**src/rtl/exu_oitf_gen2.sv**
```systemverilog
// ---------------------------------------------------------------------------
// exu_oitf_gen2 -- outstanding-instruction track FIFO for the EXU.
//
// Every long-pipe instruction (LSU, later MULDIV) takes an entry at dispatch
// and receives that entry's index as its itag. Entries return strictly in
// dispatch order to the long-pipe write-back block. The dispatching
// instruction's rs1/rs2/rd are compared against all outstanding
// destinations so the dispatcher can stall on RAW/WAW hazards.
//
// Optional feature macro: EXU_OITF_FLUSH_EN
//   defined   -> flush_req port exists and clears the FIFO at the next edge
//   undefined -> no flush_req port; only rst_n clears the FIFO
//
// Parameters
//   DEPTH    number of entries (power of two, >= 2)
//   RFIDX_W  register index width
//   PTR_W    itag width, $clog2(DEPTH)
//
// Ports
//   clk, rst_n                       clock, synchronous active-low reset
//   disp_ena / disp_ready            allocation request / accepted
//   disp_ptr                         itag for the allocating instruction
//   disp_i_rs1en/rs2en/rdwen         operand and destination enables
//   disp_i_rs1idx/rs2idx/rdidx       operand and destination indices
//   oitfrd_match_disprs1/rs2/rd      hazard hits against outstanding rd
//   ret_ena                          retire the oldest entry
//   ret_ptr / ret_rdwen / ret_rdidx  oldest entry itag and destination
//   oitf_empty / oitf_full           status
//   oitf_count                       valid entries, 0..DEPTH
//   flush_req                        clear everything (EXU_OITF_FLUSH_EN only)
// ---------------------------------------------------------------------------
module exu_oitf_gen2 #(
    parameter  int DEPTH   = 4,
    parameter  int RFIDX_W = 5,
    localparam int PTR_W   = $clog2(DEPTH)
) (
    input  logic               clk,
    input  logic               rst_n,

    input  logic               disp_ena,
    output logic               disp_ready,
    output logic [PTR_W-1:0]   disp_ptr,

    input  logic               disp_i_rs1en,
    input  logic               disp_i_rs2en,
    input  logic               disp_i_rdwen,
    input  logic [RFIDX_W-1:0] disp_i_rs1idx,
    input  logic [RFIDX_W-1:0] disp_i_rs2idx,
    input  logic [RFIDX_W-1:0] disp_i_rdidx,

    output logic               oitfrd_match_disprs1,
    output logic               oitfrd_match_disprs2,
    output logic               oitfrd_match_disprd,

    input  logic               ret_ena,
    output logic [PTR_W-1:0]   ret_ptr,
    output logic               ret_rdwen,
    output logic [RFIDX_W-1:0] ret_rdidx,

    output logic               oitf_empty,
    output logic               oitf_full,
    output logic [PTR_W:0]     oitf_count
`ifdef EXU_OITF_FLUSH_EN
    ,
    input  logic               flush_req
`endif
);

    // -----------------------------------------------------------------------
    // State
    // -----------------------------------------------------------------------
    // Pointers carry their wrap flag as the extra MSB. Because DEPTH is a
    // power of two, a plain +1 on {flag, index} wraps the index from
    // DEPTH-1 to 0 and toggles the flag in the same step.
    logic [DEPTH-1:0]   vld_q,   vld_d;
    logic [DEPTH-1:0]   rdwen_q, rdwen_d;
    logic [RFIDX_W-1:0] rdidx_q [DEPTH];
    logic [RFIDX_W-1:0] rdidx_d [DEPTH];

    logic [PTR_W:0]     alc_ptr_q, alc_ptr_d;
    logic [PTR_W:0]     ret_ptr_q, ret_ptr_d;
    logic [PTR_W:0]     count_q,   count_d;

    logic [PTR_W-1:0]   alc_idx;
    logic [PTR_W-1:0]   ret_idx;
    logic               alc_flg;
    logic               ret_flg;

    logic               flush;
    logic               empty;
    logic               full;
    logic               alc_fire;
    logic               ret_fire;

`ifdef EXU_OITF_FLUSH_EN
    assign flush = flush_req;
`else
    assign flush = 1'b0;
`endif

    assign alc_idx = alc_ptr_q[PTR_W-1:0];
    assign ret_idx = ret_ptr_q[PTR_W-1:0];
    assign alc_flg = alc_ptr_q[PTR_W];
    assign ret_flg = ret_ptr_q[PTR_W];

    // -----------------------------------------------------------------------
    // Status and handshakes
    // -----------------------------------------------------------------------
    assign empty = (alc_idx == ret_idx) && (alc_flg == ret_flg);
    assign full  = (alc_idx == ret_idx) && (alc_flg != ret_flg);

    // A flush cycle refuses allocation so the dispatcher never believes an
    // instruction was recorded when the flush is about to discard it.
    assign disp_ready = ~full & ~flush;
    assign alc_fire   = disp_ena & disp_ready;
    assign ret_fire   = ret_ena & ~empty;

    assign disp_ptr   = alc_idx;
    assign ret_ptr    = ret_idx;
    assign ret_rdidx  = rdidx_q[ret_idx];
    assign ret_rdwen  = rdwen_q[ret_idx] & vld_q[ret_idx];

    assign oitf_empty = empty;
    assign oitf_full  = full;
    assign oitf_count = count_q;

    // -----------------------------------------------------------------------
    // Hazard compare against registered entries only. An entry retiring this
    // cycle is still seen as outstanding, which can cost one stall cycle but
    // never lets a hazard slip through.
    // -----------------------------------------------------------------------
    logic hit_rs1;
    logic hit_rs2;
    logic hit_rd;

    always_comb begin
        hit_rs1 = 1'b0;
        hit_rs2 = 1'b0;
        hit_rd  = 1'b0;
        for (int i = 0; i < DEPTH; i++) begin
            // rdwen was stored as 0 for rd == x0, so x0 can never hit here.
            if (vld_q[i] && rdwen_q[i]) begin
                if (rdidx_q[i] == disp_i_rs1idx) hit_rs1 = 1'b1;
                if (rdidx_q[i] == disp_i_rs2idx) hit_rs2 = 1'b1;
                if (rdidx_q[i] == disp_i_rdidx)  hit_rd  = 1'b1;
            end
        end
    end

    assign oitfrd_match_disprs1 = disp_i_rs1en & hit_rs1;
    assign oitfrd_match_disprs2 = disp_i_rs2en & hit_rs2;
    assign oitfrd_match_disprd  = disp_i_rdwen & hit_rd;

    // -----------------------------------------------------------------------
    // Next-state logic
    // -----------------------------------------------------------------------
    // NOTE: every signal written here is given its hold value first, so no
    // path through the block leaves one unassigned and no latch is inferred.
    always_comb begin
        vld_d     = vld_q;
        rdwen_d   = rdwen_q;
        rdidx_d   = rdidx_q;
        alc_ptr_d = alc_ptr_q;
        ret_ptr_d = ret_ptr_q;
        count_d   = count_q;

        if (flush) begin
            // Return to exactly the reset picture, including the data fields
            // so ret_rdidx reads 0 afterwards just as it does out of reset.
            vld_d     = '0;
            rdwen_d   = '0;
            for (int i = 0; i < DEPTH; i++) begin
                rdidx_d[i] = '0;
            end
            alc_ptr_d = '0;
            ret_ptr_d = '0;
            count_d   = '0;
        end else begin
            // Allocation needs not-full and retirement needs not-empty, so
            // both can never address the same slot in one cycle.
            if (alc_fire) begin
                vld_d[alc_idx]   = 1'b1;
                rdwen_d[alc_idx] = disp_i_rdwen & (disp_i_rdidx != '0);
                rdidx_d[alc_idx] = disp_i_rdidx;
                alc_ptr_d        = alc_ptr_q + 1'b1;
            end

            if (ret_fire) begin
                vld_d[ret_idx] = 1'b0;
                ret_ptr_d      = ret_ptr_q + 1'b1;
            end

            unique case ({alc_fire, ret_fire})
                2'b10:   count_d = count_q + 1'b1;
                2'b01:   count_d = count_q - 1'b1;
                default: count_d = count_q;
            endcase
        end
    end

    // -----------------------------------------------------------------------
    // State registers
    // -----------------------------------------------------------------------
    // NOTE: sequential state is updated with non-blocking assignments so all
    // registers sample the pre-edge values regardless of statement order.
    always_ff @(posedge clk) begin
        if (!rst_n) begin
            // NOTE: the entry array is small and its rdidx/rdwen are visible
            // on ret_* straight out of reset, so the whole array is reset,
            // not just the valid bits.
            vld_q     <= '0;
            rdwen_q   <= '0;
            for (int i = 0; i < DEPTH; i++) begin
                rdidx_q[i] <= '0;
            end
            alc_ptr_q <= '0;
            ret_ptr_q <= '0;
            count_q   <= '0;
        end else begin
            vld_q     <= vld_d;
            rdwen_q   <= rdwen_d;
            rdidx_q   <= rdidx_d;
            alc_ptr_q <= alc_ptr_d;
            ret_ptr_q <= ret_ptr_d;
            count_q   <= count_d;
        end
    end

endmodule

```
**config.mk**
```make
export PLATFORM = ihp-sg13g2
export DESIGN_NAME = exu_oitf_gen2
export DESIGN_NICKNAME = d
export VERILOG_FILES = /design/src/rtl/exu_oitf_gen2.sv
export SDC_FILE = /design/constraint.sdc
export NUM_CORES = 1
export LEC_CHECK = 0
export CORE_ASPECT_RATIO = 1.75
export CORE_UTILIZATION = 55
export CTS_CLUSTER_SIZE = 7
export DETAILED_ROUTE_END_ITERATION = 16
export DONT_BUFFER_PORTS = 1
export PLACE_DENSITY_LB_ADDON = 0.15
export SLEW_MARGIN = 20
export SYNTH_ARGS = -nofsm -noshare
export SYNTH_HDL_FRONTEND = slang
export SYNTH_SLANG_ARGS = --single-unit
```
**constraint.sdc**
```tcl
create_clock -name clk -period 1.3 [get_ports clk]
set_input_delay 0.13 -clock clk [delete_from_list [all_inputs] [get_ports clk]]
set_output_delay 0.13 -clock clk [all_outputs]
set_load 0.01 [all_outputs]
```
==> impl_metrics.yaml, run 1 <==
timing:
  clock.fmax_ghz: 0.787
  fin_crit_sh_pct: 97.7
  setup_viol: 0
  min_period_ns: 1.27
  drv_slew: 0
  hold_viol_final: 0
  slew_headroom_pct: 92.1
  skew_ns: 0.00731
  drv_fanout: 0
  setup_tns_ns: 0
  worst_pin_slew_ns: 0.199
  rsz0062_at_grt: "true"
cells_and_area:
  multi_input_area_um2: 2980
  nets: 363
  mostFrequentLayoutCell: "xor2_1"
  drive_gt1_share_pct: 14.9
  regArea_um2: 1850
  fillCellCount: 446
  syn2layout_area_growth_pct: 12.1
  final_cell_mix: "52 x xor2_1, 37 x tiehi, 30 x and2_1"
  n_antenna_cell: 0
routing:
  drt_pass1_iterations: 4
  wl_per_cell_um: 32.2
  vias: 2212
  totalWireLength_mm: 11.0
  viasPerCell: 6.47
  antenna_left: 0
  drt_iter0_markers: 158
  drc: 0
yosys:
  ys_warn_count: 1
  yosys-top-cells-area: "dfrbpq_1 37%, xor2_1 15%, mux2_1 10%"
  yosys.area.top_type: "dfrbpq_1"
  synth_seq_cells: 37
  synth_ff_type: "dfrbpq_1"
  synth_cells: 287
  synth.distinct_cells: 29
  ys_seq_area_share_pct: 36.7
  synth.avg_cell_area_um2: 17.2
  netlist_area_um2: 4940
  synth_top_area_share_pct: 36.7
placement:
  port_buffers: 0
  dp_hpwl_mm: 8.10
  gp_congestion: 0.498
power_and_ir_drop:
  power_leakage_nw: 213
  power.total_mw: 2.83
  ir_drop_v: 0.00499
  cellPowerDensity_nw_per_um2: 511
setup_path:
  slowest_stage: "dfrbpq_2"
  critPathMostFrequentCell: "nand4_1"
  crit_end: "oitfrd_match_disprd"
  timing.rr.end: "rdwen_q[0]"
  path_depth: 5
  worst_path_largest_cell_delay_ns: 0.23
  start_kind: "register"
  arrival_ns: 1.14
  crit_required_ns: 1.17
  worst-path-buf-inv: 0
  worst_setup_path_end_kind: "output pin"
  r2r_slack_ns: 0.12
  r2r_cells: 7
  crit_chain: "xor2_1 -> nor4_1 -> nand4_1 -> nand4_1 -> and2_2"
  worstPathMaxFanout: 5
  path_delay_family: "simple AND/OR/NAND/NOR gates"
  startpoint: "rdidx_q[10]"
  critPathKind: "register to output pin"
  rr_startpoint: "ret_ptr_q[1]"
floorplan:
  die_h_um: 160
  die_w_um: 107
  initial_core_util_pct: 57.5
  rows: 32
  die_area_um2: 17100
  core_region_area_um2: 8590
  ios: 41
  tap_cells: 0
status:
  status: "finished clean"
cts:
  clk_pin_slew_worst_paths_ns: 0.05
  cts_root_buf: "buf_4"
  cts_buffers: 9
  clk_latency_ns: 0.23
  numClockSinks: 37
  cts_tree: "built"
  htreeDepth: 3
  cts_buffer_depth: 2
worst_hold_path:
  min_from: "disp_i_rdidx[1]"
  hp-class: "input port to register"
job:
  max_cap_viol_count: 0
grt:
  grt_max_degree: 26
  track_usage_pct: 9.27
  grt_pass1_wl_mm: 16.6
  grt_pass1_vias: 2197
  antenna_found_initial: 0
  overflow: 0
## area by class of cell
class	instances	share of cell area (%)
multi-input cells	223	53.8
clock inverters	3	0.295
clock buffers	9	2.36
flip-flops and latches	37	33.3
repair buffers	26	4.71
tie cells	37	4.84
inverters	7	0.720
## cell usage after synthesis (4+ instances only)
cell type / instances
dfrbpq_1: 37
nand4_1: 17
o21ai_1: 10
nor4_1: 13
mux2_1: 28
nand3_1: 5
xor2_1: 52
buf_1: 15
and2_1: 32
nor3_1: 4
nor2_1: 17
nand2_1: 5
inv_1: 6
mux4_1: 5
and4_1: 4
xnor2_1: 19
## logic make-up (layout without fill, tap and decap cells)
group / Yosys count / in the layout / share of synthesized area [%]
other: 1 / 37 / 0.147
buffers and inverters: 26 / 45 / 4.73
flip-flops: 37 / 37 / 36.7
AND/OR/NAND/NOR: 104 / 104 / 20.6
XOR/XNOR: 71 / 71 / 20.8
multiplexers: 33 / 33 / 14.1
AO/OA/AOI/OAI: 15 / 15 / 2.93
## per-layer routing
metal / routed length (µm) / GRT usage, % / vias up / part of all wire (%)
Metal1: - / - / 1099 / -
Metal2: 6110 / 26.1 / 1011 / 55
Metal3: 4070 / 11.9 / 102 / 37
Metal4: 850 / 0.460 / 0 / 7.7
Metal5: 0 / 0 / - / 0
## what timing repair did
action,4_1_cts,5_1_grt
cloned,0,0
hold buffers,2,0
hold endpoints to repair,25,0
setup endpoints to repair,7,7
pin swaps,2,10
setup buffers,0,2
resized for setup,13,20
## sequential cells by signal, indices dropped and copies added, names as in the netlist
signal / flops
rdidx_q: 20
oitf_count: 3
vld_q: 4
ret_ptr_q: 3
alc_ptr_q: 3
rdwen_q: 4
## worst min-delay path by stage
stage,slack (ns),end,depth (start not counted)
3_5_place_dp,0.23,rdidx_q[11],1
6_report,0.1,rdidx_q[1],2
2_1_floorplan,0.30,ret_ptr_q[1],3
4_1_cts,0.09,rdidx_q[0],2
5_1_grt,0.07,rdidx_q[0],2
3_3_place_gp,0.23,rdwen_q[1],1
## through the flow
| step | setup slack (ns) | hold slack (ns) | instances | util, % | cell area [µm²] |
|---|---|---|---|---|---|
| finish | 0.0294 | 0.0988 | 342 | 64.5 | 5540 |
| floorplan | 0.0976 | 0.304 | 323 | - | 5210 |
| global placement | 0.138 | 0.231 | 322 | 60.3 | 5180 |
| detailed placement | 0.110 | 0.233 | 322 | 60.3 | 5180 |
| CTS | -0.0111 | 0.0883 | 336 | 62.9 | 5410 |
| global route | -0.0462 | 0.0723 | 342 | 64.5 | 5540 |
## worst reg2reg max path, stage delays in order (launching register included)
cell	delay, ns
dfrbpq_1	0.21
xor2_1	0.16
nor3_2	0.07
buf_2	0.12
nor4_2	0.10
buf_4	0.16
mux2_1	0.17
and2_1	0.07
## power by group
group	switching [mW]	internal (mW)
registers	0.0870	1.65
clock network	0.285	0.261
logic	0.262	0.284
total	0.634	2.20
Power figures use the tool's default switching activity.
==> run 2, diff against run 1 <==
CORE_UTILIZATION = 30   (was 55)
TNS_END_PERCENT = 1   (was default)
==> run 2 against run 1 <==
Effect of this change: die area is 58% higher; global-route usage down 3.2 points; clock skew shrank 0.0050 ns; worst setup slack gained 0.049 ns; cell count shrank 0.88%; register-to-register slack about the same; utilization fell by 30 points; design area down 0.13%; clock-buffer cell count unchanged.
==> impl_metrics.yaml, run 2 (synthesis results as in run 1) <==
floorplan:
  die_h_um: 205
  initial_core_util_pct: 30.8
  core_region_area_um2: 16000
  die_area_um2: 27000
  ios: 41
  tap_cells: 0
  die_w_um: 132
  rows: 44
cts:
  clk_pin_slew_worst_paths_ns: 0.03
  cts_buffers: 9
  numClockSinks: 37
  cts_tree: "built"
  cts_root_buf: "buf_8"
  cts_buffer_depth: 2
  htreeDepth: 3
  clk_latency_ns: 0.17
grt:
  antenna_found_initial: 0
  grt_max_degree: 36
  grt_pass1_vias: 2170
  track_usage_pct: 6.03
  grt_pass1_wl_mm: 17.0
  overflow: 0
timing:
  min_period_ns: 1.22
  drv_fanout: 0
  slew_headroom_pct: 92.3
  setup_viol: 0
  setup_tns_ns: 0
  rsz0062_at_grt: "true"
  fin_crit_sh_pct: 94.0
  hold_viol_final: 0
  clock.fmax_ghz: 0.818
  skew_ns: 0.00226
  worst_pin_slew_ns: 0.193
  drv_slew: 0
setup_path:
  crit_chain: "xor2_1 -> nor4_2 -> nand4_1 -> nand4_1 -> and2_1"
  path_delay_family: "simple AND/OR/NAND/NOR gates"
  critPathKind: "register to output pin"
  worst_setup_path_end_kind: "output pin"
  slowest_stage: "dfrbpq_1"
  worst-path-buf-inv: 0
  critPathMostFrequentCell: "nand4_1"
  start_kind: "register"
  worstPathMaxFanout: 4
  crit_required_ns: 1.17
  worst_path_largest_cell_delay_ns: 0.25
  arrival_ns: 1.09
cells_and_area:
  syn2layout_area_growth_pct: 12.0
  drive_gt1_share_pct: 12.1
  fillCellCount: 1071
  final_cell_mix: "52 x xor2_1, 37 x tiehi, 32 x and2_1"
  largest_reg_flops: 20
  mostFrequentLayoutCell: "xor2_1"
  nets: 360
  regMostFlops: "rdidx_q"
  n_antenna_cell: 0
  final_cells: 339
  top_regs: "rdidx_q (20), rdwen_q (4), vld_q (4)"
  fin_area_um2: 5540
power_and_ir_drop:
  power_frac_clock_pct: 26.5
  pwr-share-seq_pct: 55.4
  cellPowerDensity_nw_per_um2: 567
  ir_drop_v: 0.00410
  power_leakage_nw: 675
  internal_power_mw: 2.46
  p_switching_mw: 0.671
  sw_frac_of_total_pct: 21.4
  p_comb_share_pct: 18.0
placement:
  gp_congestion: 0.480
  place_area_um2: 5220
  dp_hpwl_mm: 8.90
  port_buffers: 0
  place_inst: 326
worst_hold_path:
  hp-class: "input port to register"
status:
  status: "finished clean"
job:
  max_cap_viol_count: 0
routing:
  vias: 2133
  antenna_left: 0
  drt_pass1_iterations: 4
  wl_per_cell_um: 33.7
  viasPerCell: 6.29
  drc: 0
  drt_iter0_markers: 130
  totalWireLength_mm: 11.4
## run 2: changes by cell type in the layout (fill, tap and decap cells not counted)
cell	delta
buf_8	+9
buf_4	-8
dfrbpq_1	+5
dfrbpq_2	-5
nor4_1	+4
nor4_2	-4
and2_1	+2
and2_2	-2
buf_1	-2
dlygate4sd3_1	-2
## run 2: layout make-up
class / instances / area (µm²) / area share, %
clock inverters: 3 / 16.3 / 0.295
clock buffers: 9 / 212 / 3.83
flip-flops and latches: 37 / 1840 / 33.2
multi-input cells: 223 / 2930 / 53.0
inverters: 7 / 39.9 / 0.721
repair buffers: 23 / 229 / 4.13
tie cells: 37 / 269 / 4.85
## run 2: through the flow
| step | hold slack [ns] | setup WS (ns) | util (%) | power (mW) |
|---|---|---|---|---|
| after detailed placement | 0.243 | 0.0743 | 32.5 | 2.29 |
| after CTS | 0.0546 | 0.00113 | 34.1 | 3.14 |
| after global placement | 0.251 | 0.0412 | 32.5 | 2.29 |
| after global routing | 0.0452 | -0.00762 | 34.5 | 3.28 |
| final | 0.0446 | 0.0779 | 34.5 | 3.14 |
| after floorplan | 0.304 | 0.0976 | - | 2.17 |
## run 2: path summary, 6_finish.rpt
kind,start,to,slack (ns),cells past startpoint
setup / recovery,rdidx_q[19],oitfrd_match_disprs1,0.08,5
hold / removal,rst_n,rdidx_q[18],0.04,1
setup reg to reg,alc_ptr_q[2],rdidx_q[2],0.13,7
hold reg to reg,ret_ptr_q[2],ret_ptr_q[2],0.37,2
## run 2: power by group through the flow
stage / Sequential [mW] / Combinational, mW / Clock (mW)
final: 1.74 / 0.565 / 0.832
after CTS: 1.73 / 0.550 / 0.860
after floorplan: 1.73 / 0.443 / 0
after global routing: 1.75 / 0.618 / 0.908
after global placement: 1.75 / 0.544 / 0
after detailed placement: 1.75 / 0.543 / 0
## run 2: layer usage
| layer | track usage, % | up-vias | wire length (µm) |
|---|---|---|---|
| Metal5 | 0 | - | 17 |
| Metal4 | 0 | 3 | 173 |
| Metal3 | 7.96 | 45 | 4380 |
| Metal2 | 17.4 | 989 | 6850 |
| Metal1 | - | 1096 | - |
## run 2: timing repair
action | CTS | global route
setup endpoints to repair | 7 | 9
hold buffers | 0 | 0
pin swaps | 0 | 2
gates resized for setup | 4 | 17
setup buffers | 0 | 1
